--- src/rtl/stereo_line_scheduler.sv ---
// Per-line read sequencer for the stereo matcher line buffers: latches the completed
// buffer, derives WIN row selects, sweeps the column address and flags full windows.
module stereo_line_scheduler #(
  parameter int COL_FIRST  = 2,
  parameter int COL_LAST   = 641,
  parameter int WIN        = 5,
  parameter int NBUF       = 6,
  parameter int RD_LATENCY = 1,
  parameter int ADDR_W     = 10
) (
  input  logic              pixel_clock,
  input  logic              reset_n,
  input  logic              read_start,
  input  logic [2:0]        select_ps,
  input  logic              enable,
  input  logic              clr_overrun,
  output logic              rd_en,
  output logic [ADDR_W-1:0] rd_addr,
  output logic [3*WIN-1:0]  rd_row_sel,
  output logic              win_valid,
  output logic [ADDR_W-1:0] win_col,
  output logic              line_done,
  output logic              busy,
  output logic              overrun
);

  typedef enum logic [1:0] {S_IDLE, S_SWEEP, S_DRAIN, S_DONE} state_t;

  state_t              r_state, w_state_nxt;
  logic                r_rd_en, w_rd_en_nxt;
  logic [ADDR_W-1:0]   r_rd_addr, w_rd_addr_nxt;
  logic [3*WIN-1:0]    r_row_sel, w_row_sel_nxt;
  logic                r_line_done, w_line_done_nxt;
  logic                r_busy, w_busy_nxt;
  logic                r_overrun, w_overrun_nxt;
  logic                r_pending, w_pending_nxt;
  logic [2:0]          r_pending_sel, w_pending_sel_nxt;
  logic [ADDR_W-1:0]   r_drain_cnt, w_drain_nxt;
  logic                w_req, w_start, w_overrun_set;
  logic [2:0]          w_start_sel;
  logic [3:0]          w_sum;
  logic                w_win_in;
  logic [ADDR_W-1:0]   w_col_in;
  logic [RD_LATENCY-1:0] r_vpipe;
  logic [ADDR_W-1:0]   r_cpipe [RD_LATENCY];

  assign w_req = read_start & enable;

  always_comb begin
    w_state_nxt       = r_state;
    w_rd_en_nxt       = r_rd_en;
    w_rd_addr_nxt     = r_rd_addr;
    w_row_sel_nxt     = r_row_sel;
    w_line_done_nxt   = 1'b0;
    w_pending_nxt     = r_pending;
    w_pending_sel_nxt = r_pending_sel;
    w_drain_nxt       = r_drain_cnt;
    w_overrun_set     = 1'b0;
    w_start           = 1'b0;
    w_start_sel       = select_ps;
    w_sum             = '0;

    // Requests arriving during a sweep fill the single pending slot or are dropped.
    if (r_state != S_IDLE && w_req) begin
      if (!r_pending) begin
        w_pending_nxt     = 1'b1;
        w_pending_sel_nxt = select_ps;
      end else begin
        w_overrun_set = 1'b1;
      end
    end

    case (r_state)
      S_IDLE: begin
        if (r_pending) begin
          w_start       = 1'b1;
          w_start_sel   = r_pending_sel;
          w_pending_nxt = w_req;
          if (w_req) w_pending_sel_nxt = select_ps;
        end else if (w_req) begin
          w_start = 1'b1;
        end
      end
      S_SWEEP: begin
        // One trailing cycle with rd_en low before draining the read pipeline.
        if (r_rd_en) begin
          if (r_rd_addr == ADDR_W'(COL_LAST)) begin
            w_rd_en_nxt   = 1'b0;
            w_rd_addr_nxt = ADDR_W'(COL_FIRST);
          end else begin
            w_rd_addr_nxt = r_rd_addr + 1'b1;
          end
        end else begin
          w_state_nxt = S_DRAIN;
          w_drain_nxt = ADDR_W'(RD_LATENCY - 1);
        end
      end
      S_DRAIN: begin
        if (r_drain_cnt == '0) begin
          w_state_nxt     = S_DONE;
          w_line_done_nxt = 1'b1;
        end else begin
          w_drain_nxt = r_drain_cnt - 1'b1;
        end
      end
      S_DONE: begin
        if (r_pending) begin
          w_start       = 1'b1;
          w_start_sel   = r_pending_sel;
          w_pending_nxt = 1'b0;
        end else begin
          w_state_nxt = S_IDLE;
        end
      end
      default: w_state_nxt = S_IDLE;
    endcase

    if (w_start) begin
      w_state_nxt   = S_SWEEP;
      w_rd_en_nxt   = 1'b1;
      w_rd_addr_nxt = ADDR_W'(COL_FIRST);
      for (int k = 0; k < WIN; k++) begin
        w_sum = 4'(w_start_sel) + 4'(NBUF - WIN + 1 + k);
        w_row_sel_nxt[3*k +: 3] = 3'(w_sum % 4'(NBUF));
      end
    end

    w_busy_nxt    = (w_state_nxt != S_IDLE);
    w_overrun_nxt = w_overrun_set ? 1'b1 : (clr_overrun ? 1'b0 : r_overrun);
  end

  always_ff @(posedge pixel_clock or negedge reset_n) begin
    if (!reset_n) begin
      r_state       <= S_IDLE;
      r_rd_en       <= 1'b0;
      r_rd_addr     <= ADDR_W'(COL_FIRST);
      r_row_sel     <= '0;
      r_line_done   <= 1'b0;
      r_busy        <= 1'b0;
      r_overrun     <= 1'b0;
      r_pending     <= 1'b0;
      r_pending_sel <= '0;
      r_drain_cnt   <= '0;
    end else begin
      r_state       <= w_state_nxt;
      r_rd_en       <= w_rd_en_nxt;
      r_rd_addr     <= w_rd_addr_nxt;
      r_row_sel     <= w_row_sel_nxt;
      r_line_done   <= w_line_done_nxt;
      r_busy        <= w_busy_nxt;
      r_overrun     <= w_overrun_nxt;
      r_pending     <= w_pending_nxt;
      r_pending_sel <= w_pending_sel_nxt;
      r_drain_cnt   <= w_drain_nxt;
    end
  end

  // A window is complete once WIN columns have been read; report its centre column.
  assign w_win_in = r_rd_en && (r_rd_addr >= ADDR_W'(COL_FIRST + WIN - 1));
  assign w_col_in = r_rd_addr - ADDR_W'((WIN - 1) / 2);

  always_ff @(posedge pixel_clock or negedge reset_n) begin
    if (!reset_n) begin
      r_vpipe <= '0;
      for (int i = 0; i < RD_LATENCY; i++) r_cpipe[i] <= '0;
    end else begin
      r_vpipe[0] <= w_win_in;
      if (w_win_in) r_cpipe[0] <= w_col_in;
      for (int i = 1; i < RD_LATENCY; i++) begin
        r_vpipe[i] <= r_vpipe[i-1];
        if (r_vpipe[i-1]) r_cpipe[i] <= r_cpipe[i-1];
      end
    end
  end

  assign rd_en      = r_rd_en;
  assign rd_addr    = r_rd_addr;
  assign rd_row_sel = r_row_sel;
  assign win_valid  = r_vpipe[RD_LATENCY-1];
  assign win_col    = r_cpipe[RD_LATENCY-1];
  assign line_done  = r_line_done;
  assign busy       = r_busy;
  assign overrun    = r_overrun;

endmodule
--- config.mk ---
export PLATFORM = ihp-sg13g2
export DESIGN_NAME = stereo_line_scheduler
export DESIGN_NICKNAME = d
export VERILOG_FILES = /design/src/rtl/stereo_line_scheduler.sv
export SDC_FILE = /design/constraint.sdc
export NUM_CORES = 1
export LEC_CHECK = 0
export BUFFER_PORTS_ARGS = -buffer_cell sg13g2_buf_4
export CAP_MARGIN = 20
export CORE_ASPECT_RATIO = 0.9
export CORE_UTILIZATION = 45
export DETAILED_ROUTE_END_ITERATION = 8
export HOLD_SLACK_MARGIN = 0.12
export PLACE_DENSITY = 0.76
export SETUP_SLACK_MARGIN = 0.2
export SYNTH_ARGS = -nofsm -noshare
export SYNTH_HDL_FRONTEND = slang
export SYNTH_SLANG_ARGS = --single-unit
--- constraint.sdc ---
create_clock -name pixel_clock -period 1.3 [get_ports pixel_clock]
set_input_delay 0.26 -clock pixel_clock [delete_from_list [all_inputs] [get_ports pixel_clock]]
set_output_delay 0.26 -clock pixel_clock [all_outputs]
set_load 0.01 [all_outputs]
==> metrics.md, run 1 <==
| Metric | Value |
|---|---|
| Least-Margin Pin Slew | `0.262 ns` |
| Register area | `2410 µm²` |
| Unrepaired setup endpoints after global routing | `true` |
| Port Buffers | `47` |
| Max-cap violation count | `0` |
| Wire length on Metal3 | `3.66 mm` |
| Slew Viols, Final | `0` |
| Reg2reg setup slack | `0.25 ns` |
| Detail Placement HPWL | `6.57 mm` |
| First-pass GRT wire length | `13.2 mm` |
| Placed Area | `5370 µm²` |
| Worst EP arrival | `1.15 ns` |
| Achievable Freq | `0.952 GHz` |
| Post-synth net total | `293` |
| Yosys reg bits | `49` |
| Well tap count | `0` |
| Vias in the first global route | `2,145` |
| Largest fanout on the critical path | `6` |
| DR iter-0 viols | `79` |
| Via/cell ratio | `6.00` |
| Worst skew pair latency | `0.23 ns` |
| Largest net degree at the start of global routing | `9` |
| Per-cell routed wire length | `22.8 µm` |
| Routed WL | `8.48 mm` |
| RR Startpoint | `rd_addr[6]` |
| Metal4 wire len | `283 µm` |
| Post-DRT Antenna Nets | `0` |
| Fin crit period | `1.05 ns` |
| Slew headroom | `89.6%` |
| Worst R2R End | `rd_addr[9]` |
| Htree depth | `3` |
| Final Instance Area | `5720 µm²` |
| Area grow syn2layout | `23.6%` |
| Clock sinks | `49` |
| CP Capture Point | `rd_addr[9]` |
| CP Launch Point | `rd_addr[6]` |
| Leak | `308 nW` |
| Core area | `10,100 µm²` |
| Fin crit share | `80.8%` |
| Max-fanout violation count | `0` |
| CTS root buffer | `buf_4` |
| WL Metal2 | `4.53 mm` |
| Starting Density | `45.9%` |
| RePlAce Congestion | `0.471` |
| Peak supply drop | `3410 µV` |
| Share of layout cells above drive strength 1 | `24.5%` |
| PwrDens | `457 nW/µm²` |
| HP Class | `primary input to async pin` |
| Clock buffer count from CTS | `9` |
| CP Capture Type | `register` |
| Worst Skew | `0.00775 ns` |
| NumNets Final | `375` |
| Multi-input logic area | `2040 µm²` |
| Overflow after GRT | `0` |
| Via Count | `2,233` |
| Design Power | `0.00261 W` |
| Final hold violations | `0` |
| # diodes | `0` |
| Initial antenna violation count | `0` |
| Rows | `25` |
| Syn_area_per_cell | `16.2 µm²` |
| Area of the mapped netlist | `4620 µm²` |
| Setup Viol. Count Final | `0` |
| CTS tree | `built` |
| Worst-path clk slew | `0.05 ns` |
| Die X | `142 µm` |
| Number of synthesis warnings | `1` |
| Die area | `18,600 µm²` |
| Seq/Total Area, Yosys | `51.9%` |
| Cells after Synth | `285` |
| Critical path type | `register to register` |
| Fill cell count | `547` |
| Netlist cell types | `32` |
| R2R depth | `6` |
| # hold bufs at CTS | `0` |
| TritonRoute pass-1 iters | `4` |
| GRT Util Overall | `6.22%` |
| Residual DRC | `0` |
| Top-level I/O count | `48` |
| Worst EP required | `1.39 ns` |
| Startpoint types | `register` |
| Outcome | `completed` |
| Setup TNS | `0 ns` |
| Longest Clk Path Bufs | `2` |
| Die Height | `131 µm` |
synth_stat cells:
cell type | instances | area [µm²]
mux2_1 | 8 | 145
nor2b_1 | 4 | 36.3
nor3_1 | 7 | 63.5
buf_8 | 1 | 23.6
xor2_1 | 7 | 102
dfrbpq_1 | 49 | 2400
nand3_1 | 13 | 118
a21o_1 | 7 | 88.9
a21oi_2 | 1 | 14.5
buf_4 | 2 | 29.0
nand2b_1 | 13 | 118
nor2_1 | 25 | 181
a21oi_1 | 23 | 209
buf_1 | 11 | 79.8
nor2_2 | 1 | 10.9
nor4_2 | 1 | 21.8
and4_1 | 1 | 14.5
nand3b_1 | 3 | 38.1
and3_1 | 2 | 25.4
nor2b_2 | 1 | 12.7
nand4_1 | 5 | 54.4
a22oi_1 | 4 | 43.4
buf_2 | 3 | 27.2
nor3_2 | 1 | 16.3
or2_1 | 5 | 45.4
or3_1 | 1 | 12.7
xnor2_1 | 2 | 29.0
inv_1 | 15 | 81.6
a221oi_1 | 1 | 14.5
o21ai_1 | 35 | 318
and2_1 | 5 | 45.4
nand2_1 | 28 | 203
logic make-up (layout without fill, tap and decap cells):
| logic type | after synthesis | in the layout | synth area share, % |
|---|---|---|---|
| AO/OA/AOI/OAI | 71 | 71 | 14.9 |
| flip-flops | 49 | 49 | 51.9 |
| AND/OR/NAND/NOR | 116 | 116 | 22.0 |
| multiplexers | 8 | 8 | 3.14 |
| buffers and inverters | 32 | 119 | 5.22 |
| XOR/XNOR | 9 | 9 | 2.83 |
per-layer routing:
layer,part of all wire (%),vias to the layer above,track usage (%)
Metal5,0,-,0
Metal4,3.3,0,0
Metal3,43,69,10.0
Metal2,53,983,15.4
Metal1,-,1181,-
registers in the layout (all words and copies together), names as in the netlist:
name and count:
win_col 10, rd_row_sel 8, line_done 1, r_pending_sel 3, busy 1, rd_addr 10, win_valid 1, r_pending 1
r_state 2, overrun 1, r_drain_cnt 10, rd_en 1
stage by stage:
stage | cells | util [%] | setup WS [ns] | hold WS (ns)
after floorplan | 285 | - | 0.257 | 0.266
after global placement | 345 | 53.3 | 0.173 | 0.274
after detailed placement | 345 | 53.3 | 0.148 | 0.280
after CTS | 364 | 55.4 | 0.182 | 0.213
after global routing | 372 | 56.8 | 0.177 | 0.201
final | 372 | 56.8 | 0.250 | 0.222
worst min path at each step:
| stage | start | endpoint | slack, ns |
|---|---|---|---|
| detailed placement | win_col[7] | win_col[7] | 0.28 |
| CTS | reset_n | rd_row_sel[5] | 0.21 |
| global route | reset_n | rd_row_sel[5] | 0.20 |
| floorplan | r_drain_cnt[9] | r_drain_cnt[9] | 0.27 |
| finish | reset_n | busy | 0.22 |
| global placement | win_col[5] | win_col[5] | 0.27 |
placed cells by master (no fill, tap or decap), types with 5 or more instances in the layout:
cell	count
a21o_1	7
a21oi_1	23
and2_1	5
buf_1	27
buf_2	11
buf_4	59
dfrbpq_1	45
inv_1	22
mux2_1	8
nand2_1	26
nand2b_1	11
nand3_1	13
nand4_1	5
nor2_1	21
nor2_2	5
nor3_1	5
o21ai_1	35
or2_1	5
xor2_1	7
power by group:
part,total (W),switching (W),internal (W)
combinational,0.0000653,0.0000374,0.0000278
clock,0.000609,0.000337,0.000271
sequential,0.00194,0.00000101,0.00194
critical path, cell delays in order (launching register included):
cell and delay (ns):
dfrbpq_1 0.20, buf_2 0.13, nand4_1 0.14, nor3_2 0.17
nand2_2 0.09, or3_1 0.14, o21ai_1 0.05
cell type report:
type                    instances  area share, %
multi-input cells             204           35.6
flip-flops and latches         49           42.1
inverters                      15           1.43
clock inverters                 7          0.667
repair buffers                 88           17.9
clock buffers                   9           2.29
what timing repair did:
item,4_1_cts,5_1_grt
gates resized for setup,5,25
hold endpoints to repair,0,0
endpoints found under the setup margin,10,29
pin swaps,1,5
setup buffers,3,8
No activity file was read; power rests on OpenSTA's default activity.
==> inputs of run 2 (changes only) <==
- PLACE_DENSITY: 0.76 -> 0.78
- clock period: 1.3 -> 0.9 ns (I/O delays scaled with it)
==> run 2 against run 1 <==
The flow now finishes with violations (setup timing). Wire length grew 43%. Combinational power grew 59%. Via count grew 28%. Largest cell class is now non-clock buffers.
==> metrics.md, run 2 (same netlist as run 1, synthesis figures left out) <==
| Metric | Value |
|---|---|
| # hold bufs at CTS | `0` |
| Starting Density | `45.9%` |
| Final hold violations | `0` |
| Rows | `25` |
| Die area | `18,600 µm²` |
| Multi-input logic area | `2170 µm²` |
| Routed WL | `12.1 mm` |
| Placed Area | `5960 µm²` |
| Int Pwr | `0.00325 W` |
| Worst EP arrival | `1.32 ns` |
| Fill cell count | `439` |
| Per-cell routed wire length | `24.2 µm` |
| PwrDens | `513 nW/µm²` |
| Critical path type | `register to register` |
| Top-level I/O count | `48` |
| CP Capture Type | `register` |
| CP Cell Sequence | `nor4_2 > nand3_1 > o21ai_1 > buf_4 > buf_2 > mux2_1` |
| RR Startpoint | `rd_addr[8]` |
| Unrepaired setup endpoints after global routing | `true` |
| Initial antenna violation count | `0` |
| Area grow syn2layout | `61.7%` |
| Clock power frac | `24.0%` |
| NumNets Final | `504` |
| Worst EP required | `1.03 ns` |
| Share of layout cells above drive strength 1 | `38.3%` |
| Core area | `10,100 µm²` |
| Vias in the first global route | `2,765` |
| Post-DRT Antenna Nets | `0` |
| Hold path depth | `3` |
| Worst-path clk slew | `0.05 ns` |
| CP peak stage delay | `0.20 ns` |
| RePlAce Congestion | `0.482` |
| Overflow after GRT | `0` |
| Clock buffer count from CTS | `9` |
| Final Instance Area | `7480 µm²` |
| Longest Clk Path Bufs | `2` |
| GRT Util Overall | `8.40%` |
| Sequential share of power | `73.3%` |
| Commonest non-fill, non-tap cell in the layout | `buf_1` |
| Least-Margin Pin Slew | `0.230 ns` |
| Slew Viols, Final | `0` |
| Worst R2R End | `win_col[0]` |
| Residual DRC | `0` |
| Via Count | `2,862` |
| Port Buffers | `47` |
| Die Height | `131 µm` |
| Startpoint types | `register` |
| TritonRoute pass-1 iters | `4` |
| Largest net degree at the start of global routing | `9` |
| Achievable Freq | `0.839 GHz` |
| Comb pwr share | `2.7%` |
| Fin crit period | `1.19 ns` |
| Slew headroom | `90.8%` |
| Max-fanout violation count | `0` |
| Setup Viol. Count Final | `46` |
| Detail Placement HPWL | `7.14 mm` |
| Worst Skew | `0.00520 ns` |
| Failing checks | `setup timing` |
| Final hold slack | `0.143 ns` |
| Switching Share | `15.3%` |
| Fin crit share | `132%` |
| Well tap count | `0` |
| CTS root buffer | `buf_4` |
| Min-delay src | `clr_overrun` |
| Reg2reg setup slack | `-0.29 ns` |
| Outcome | `finished, violations left` |
| Peak supply drop | `5540 µV` |
| Max-cap violation count | `0` |
| Register area | `2470 µm²` |
| Slowest CP cell | `dfrbpq_2` |
| Worst skew pair latency | `0.24 ns` |
| Final setup margin | `-0.292 ns` |
| Leak | `235 nW` |
| First-pass GRT wire length | `17.8 mm` |
| Die X | `142 µm` |
| Hold Path End | `overrun` |
| Psw | `0.000587 W` |
| Commonest non-fill, non-tap cells in the layout | `123 x buf_1, 52 x buf_8, 37 x dfrbpq_2` |
| DR iter-0 viols | `170` |
| HP Class | `primary input to register` |
| Htree depth | `3` |
| # diodes | `0` |
| Largest fanout on the critical path | `6` |
| Clock sinks | `49` |
| CTS tree | `built` |
| Via/cell ratio | `5.71` |
| R2R depth | `6` |
-- run 2: how the worst max path moves through the flow --
stage,slack (ns),endpoint,startpoint
after floorplan,-0.11,win_col[0],rd_addr[3]
after global placement,-0.1,rd_addr[6],r_state[1]
after detailed placement,-0.19,win_col[3],rd_addr[7]
after CTS,-0.17,win_col[9],rd_addr[3]
after global routing,-0.34,win_col[3],rd_addr[8]
final,-0.29,win_col[0],rd_addr[8]
-- run 2: power by group through the flow --
stage | combinational (W) | clock (W) | sequential, W
after floorplan | 0.0000253 | 0 | 0.00284
after global placement | 0.0000971 | 0 | 0.00284
after detailed placement | 0.0000987 | 0 | 0.00284
after CTS | 0.000103 | 0.000915 | 0.00281
after global routing | 0.000113 | 0.00101 | 0.00281
final | 0.000104 | 0.000921 | 0.00281
-- run 2: worst max-delay path, delay by kind of cell, from the launching register on --
family                 cells  cell delay, ns
flip-flops                 1            0.20
AND/OR/NAND/NOR            2            0.35
multiplexers               1            0.15
buffers and inverters      2            0.22
AO/OA/AOI/OAI              1            0.15
-- run 2: routing by layer --
metal   wire (µm)  part of all wire (%)  GRT usage (%)
Metal5          5                 0.041              0
Metal4        563                   4.6         0.0975
Metal3       4570                    38           12.2
Metal2       7000                    58           22.4
-- run 2: repair_timing --
action	CTS	global route
setup buffers	47	29
pin swaps	28	28
resized for setup	110	39
endpoints found under the setup margin	88	89
-- run 2: final cells by class --
cell class | instances | share of cell area, %
repair buffers | 217 | 34.5
flip-flops and latches | 49 | 33.0
multi-input cells | 204 | 29.0
clock buffers | 9 | 1.75
inverters | 15 | 1.24
clock inverters | 7 | 0.510
-- run 2: stage by stage --
| stage | util (%) | power, W | setup TNS [ns] | cells | worst slack [ns] |
|---|---|---|---|---|---|
| 2_1_floorplan | - | 0.00287 | -1.14 | 285 | -0.111 |
| 3_3_place_gp | 59.2 | 0.00293 | -1.89 | 409 | -0.0965 |
| 3_5_place_dp | 59.2 | 0.00294 | -3.20 | 409 | -0.193 |
| 4_1_cts | 70.2 | 0.00383 | -3.08 | 472 | -0.173 |
| 5_1_grt | 74.2 | 0.00393 | -8.98 | 501 | -0.341 |
| 6_report | 74.2 | 0.00384 | -6.14 | 501 | -0.292 |
==> inputs of run 3 (changes only) <==
- CTS_BUF_LIST: unset -> sg13g2_buf_8
==> run 3 against run 2 <==
The run still ends with setup timing unresolved. Sequential power barely moved. Global-route usage fell by 0.72 points. Register-to-register slack improved by 0.04 ns. Hold slack improved by 0.062 ns. Setup slack improved by 0.038 ns.
==> metrics.md, run 3 (same netlist as run 1, synthesis figures left out) <==
| Metric | Value |
|---|---|
| RR Startpoint | `rd_addr[8]` |
| Max-fanout violation count | `0` |
| Worst EP required | `0.93 ns` |
| Setup Viol. Count Final | `43` |
| CTS tree | `built` |
| Slew Viols, Final | `0` |
| Share of layout cells above drive strength 1 | `36.7%` |
| Starting Density | `45.9%` |
| Min-delay src | `clr_overrun` |
| RePlAce Congestion | `0.482` |
| Outcome | `finished, violations left` |
| NumNets Final | `469` |
| Longest Clk Path Bufs | `2` |
| Die Height | `131 µm` |
| Commonest non-fill, non-tap cells in the layout | `89 x buf_1, 44 x buf_4, 35 x o21ai_1` |
| Fin crit period | `1.15 ns` |
| Routed WL | `10.8 mm` |
| Clock buffer count from CTS | `9` |
| Overflow after GRT | `0` |
| Max-cap violation count | `0` |
| GR Layer Usage Metal3 | `11.7%` |
| Clock sinks | `49` |
| Detail Placement HPWL | `7.14 mm` |
| GR peak layer | `Metal2` |
| Worst R2R End | `win_col[3]` |
| Unrepaired setup endpoints after global routing | `true` |
| Leak | `252 nW` |
| GRT Util Overall | `7.68%` |
| Per-cell routed wire length | `23.2 µm` |
| Global-route Metal2 utilization | `19.8%` |
| Post-DRT Antenna Nets | `0` |
| PwrDens | `604 nW/µm²` |
| Final setup margin | `-0.254 ns` |
| Vias in the first global route | `2,662` |
| Residual DRC | `0` |
| Rows | `25` |
| Area grow syn2layout | `52.2%` |
| Worst Skew | `0.00283 ns` |
| Worst skew pair latency | `0.18 ns` |
| Fin crit share | `128%` |
| Critical path type | `register to register` |
| Port Buffers | `47` |
| Failing checks | `setup timing` |
| Hold Path End | `overrun` |
| HP Class | `primary input to register` |
| Final hold violations | `0` |
| Die area | `18,600 µm²` |
| CP Capture Type | `register` |
| Design Power | `0.00425 W` |
| Slew headroom | `91.4%` |
| Least-Margin Pin Slew | `0.216 ns` |
| TritonRoute pass-1 iters | `4` |
| First-pass GRT wire length | `16.4 mm` |
| Htree depth | `3` |
| Core area | `10,100 µm²` |
| Via/cell ratio | `5.80` |
| Hold path depth | `3` |
| Achievable Freq | `0.867 GHz` |
| DR iter-0 viols | `117` |
| R2R depth | `7` |
| Global routing usage on Metal4 | `0%` |
| Top-level I/O count | `48` |
| CTS root buffer | `buf_8` |
| Initial antenna violation count | `0` |
| Worst EP arrival | `1.19 ns` |
| Largest net degree at the start of global routing | `9` |
| Commonest non-fill, non-tap cell in the layout | `buf_1` |
| Well tap count | `0` |
| Worst-path clk slew | `0.03 ns` |
| Peak supply drop | `7560 µV` |
| # diodes | `0` |
| Startpoint types | `register` |
| Die X | `142 µm` |
| Via Count | `2,701` |
| Reg2reg setup slack | `-0.25 ns` |
| Largest fanout on the critical path | `7` |
| Setup TNS | `-4.71 ns` |
==> run 3: changes by cell type in the layout (fill, tap and decap cells not counted), sizes merged <==
cell / before / now
buf: 226 / 191
==> run 3: worst max-delay path by stage <==
stage,startpoint,end,slack [ns],depth (start not counted)
floorplan,rd_addr[3],win_col[0],-0.11,5
global placement,r_state[1],rd_addr[6],-0.1,5
detailed placement,rd_addr[7],win_col[3],-0.19,7
CTS,rd_addr[3],win_col[9],-0.17,8
global route,rd_addr[8],win_col[9],-0.29,8
finish,rd_addr[8],win_col[3],-0.25,7
==> run 3: final cells by class <==
| type | instances | area, µm² |
|---|---|---|
| Inverter | 15 | 96.2 |
| Sequential cell | 49 | 2430 |
| Clock buffer | 9 | 212 |
| Fill cell | 475 | 3040 |
| Multi-Input combinational cell | 204 | 2160 |
| Clock inverter | 7 | 38.1 |
| Timing Repair Buffer | 182 | 2090 |
==> run 3: repair_timing <==
action	4_1_cts	5_1_grt
setup buffers	29	12
cloned	0	0
pin swaps	37	18
endpoints found under the setup margin	63	72
gates resized for setup	66	34
hold buffers	0	0
==> run 3: power breakdown <==
part	switching (W)	internal (W)
combinational	0.0000560	0.0000433
clock	0.000574	0.000759
sequential	0.00000139	0.00281
total	0.000631	0.00362
==> run 3: critical path, cell delays in order (launching register included) <==
cell and delay, ns:
dfrbpq_2 0.19, nor4_2 0.19, nand3_1 0.13, o21ai_1 0.14
buf_4 0.16, buf_8 0.09, nand2_2 0.06, o21ai_1 0.06
==> run 3: stage by stage <==
step / area [µm²] / cells / util (%) / setup WS (ns) / hold slack [ns]
after global routing: 7030 / 466 / 69.9 / -0.290 / 0.212
after CTS: 6770 / 454 / 67.2 / -0.166 / 0.198
after global placement: 5960 / 409 / 59.2 / -0.0965 / 0.274
after detailed placement: 5960 / 409 / 59.2 / -0.193 / 0.280
after floorplan: 4720 / 285 / - / -0.111 / 0.266
final: 7030 / 466 / 69.9 / -0.254 / 0.205
==> run 3: metal layers <==
layer	routed length, µm	vias up
Metal1	-	1367
Metal5	0	-
Metal3	4290	90
Metal2	6130	1244
Metal4	399	0
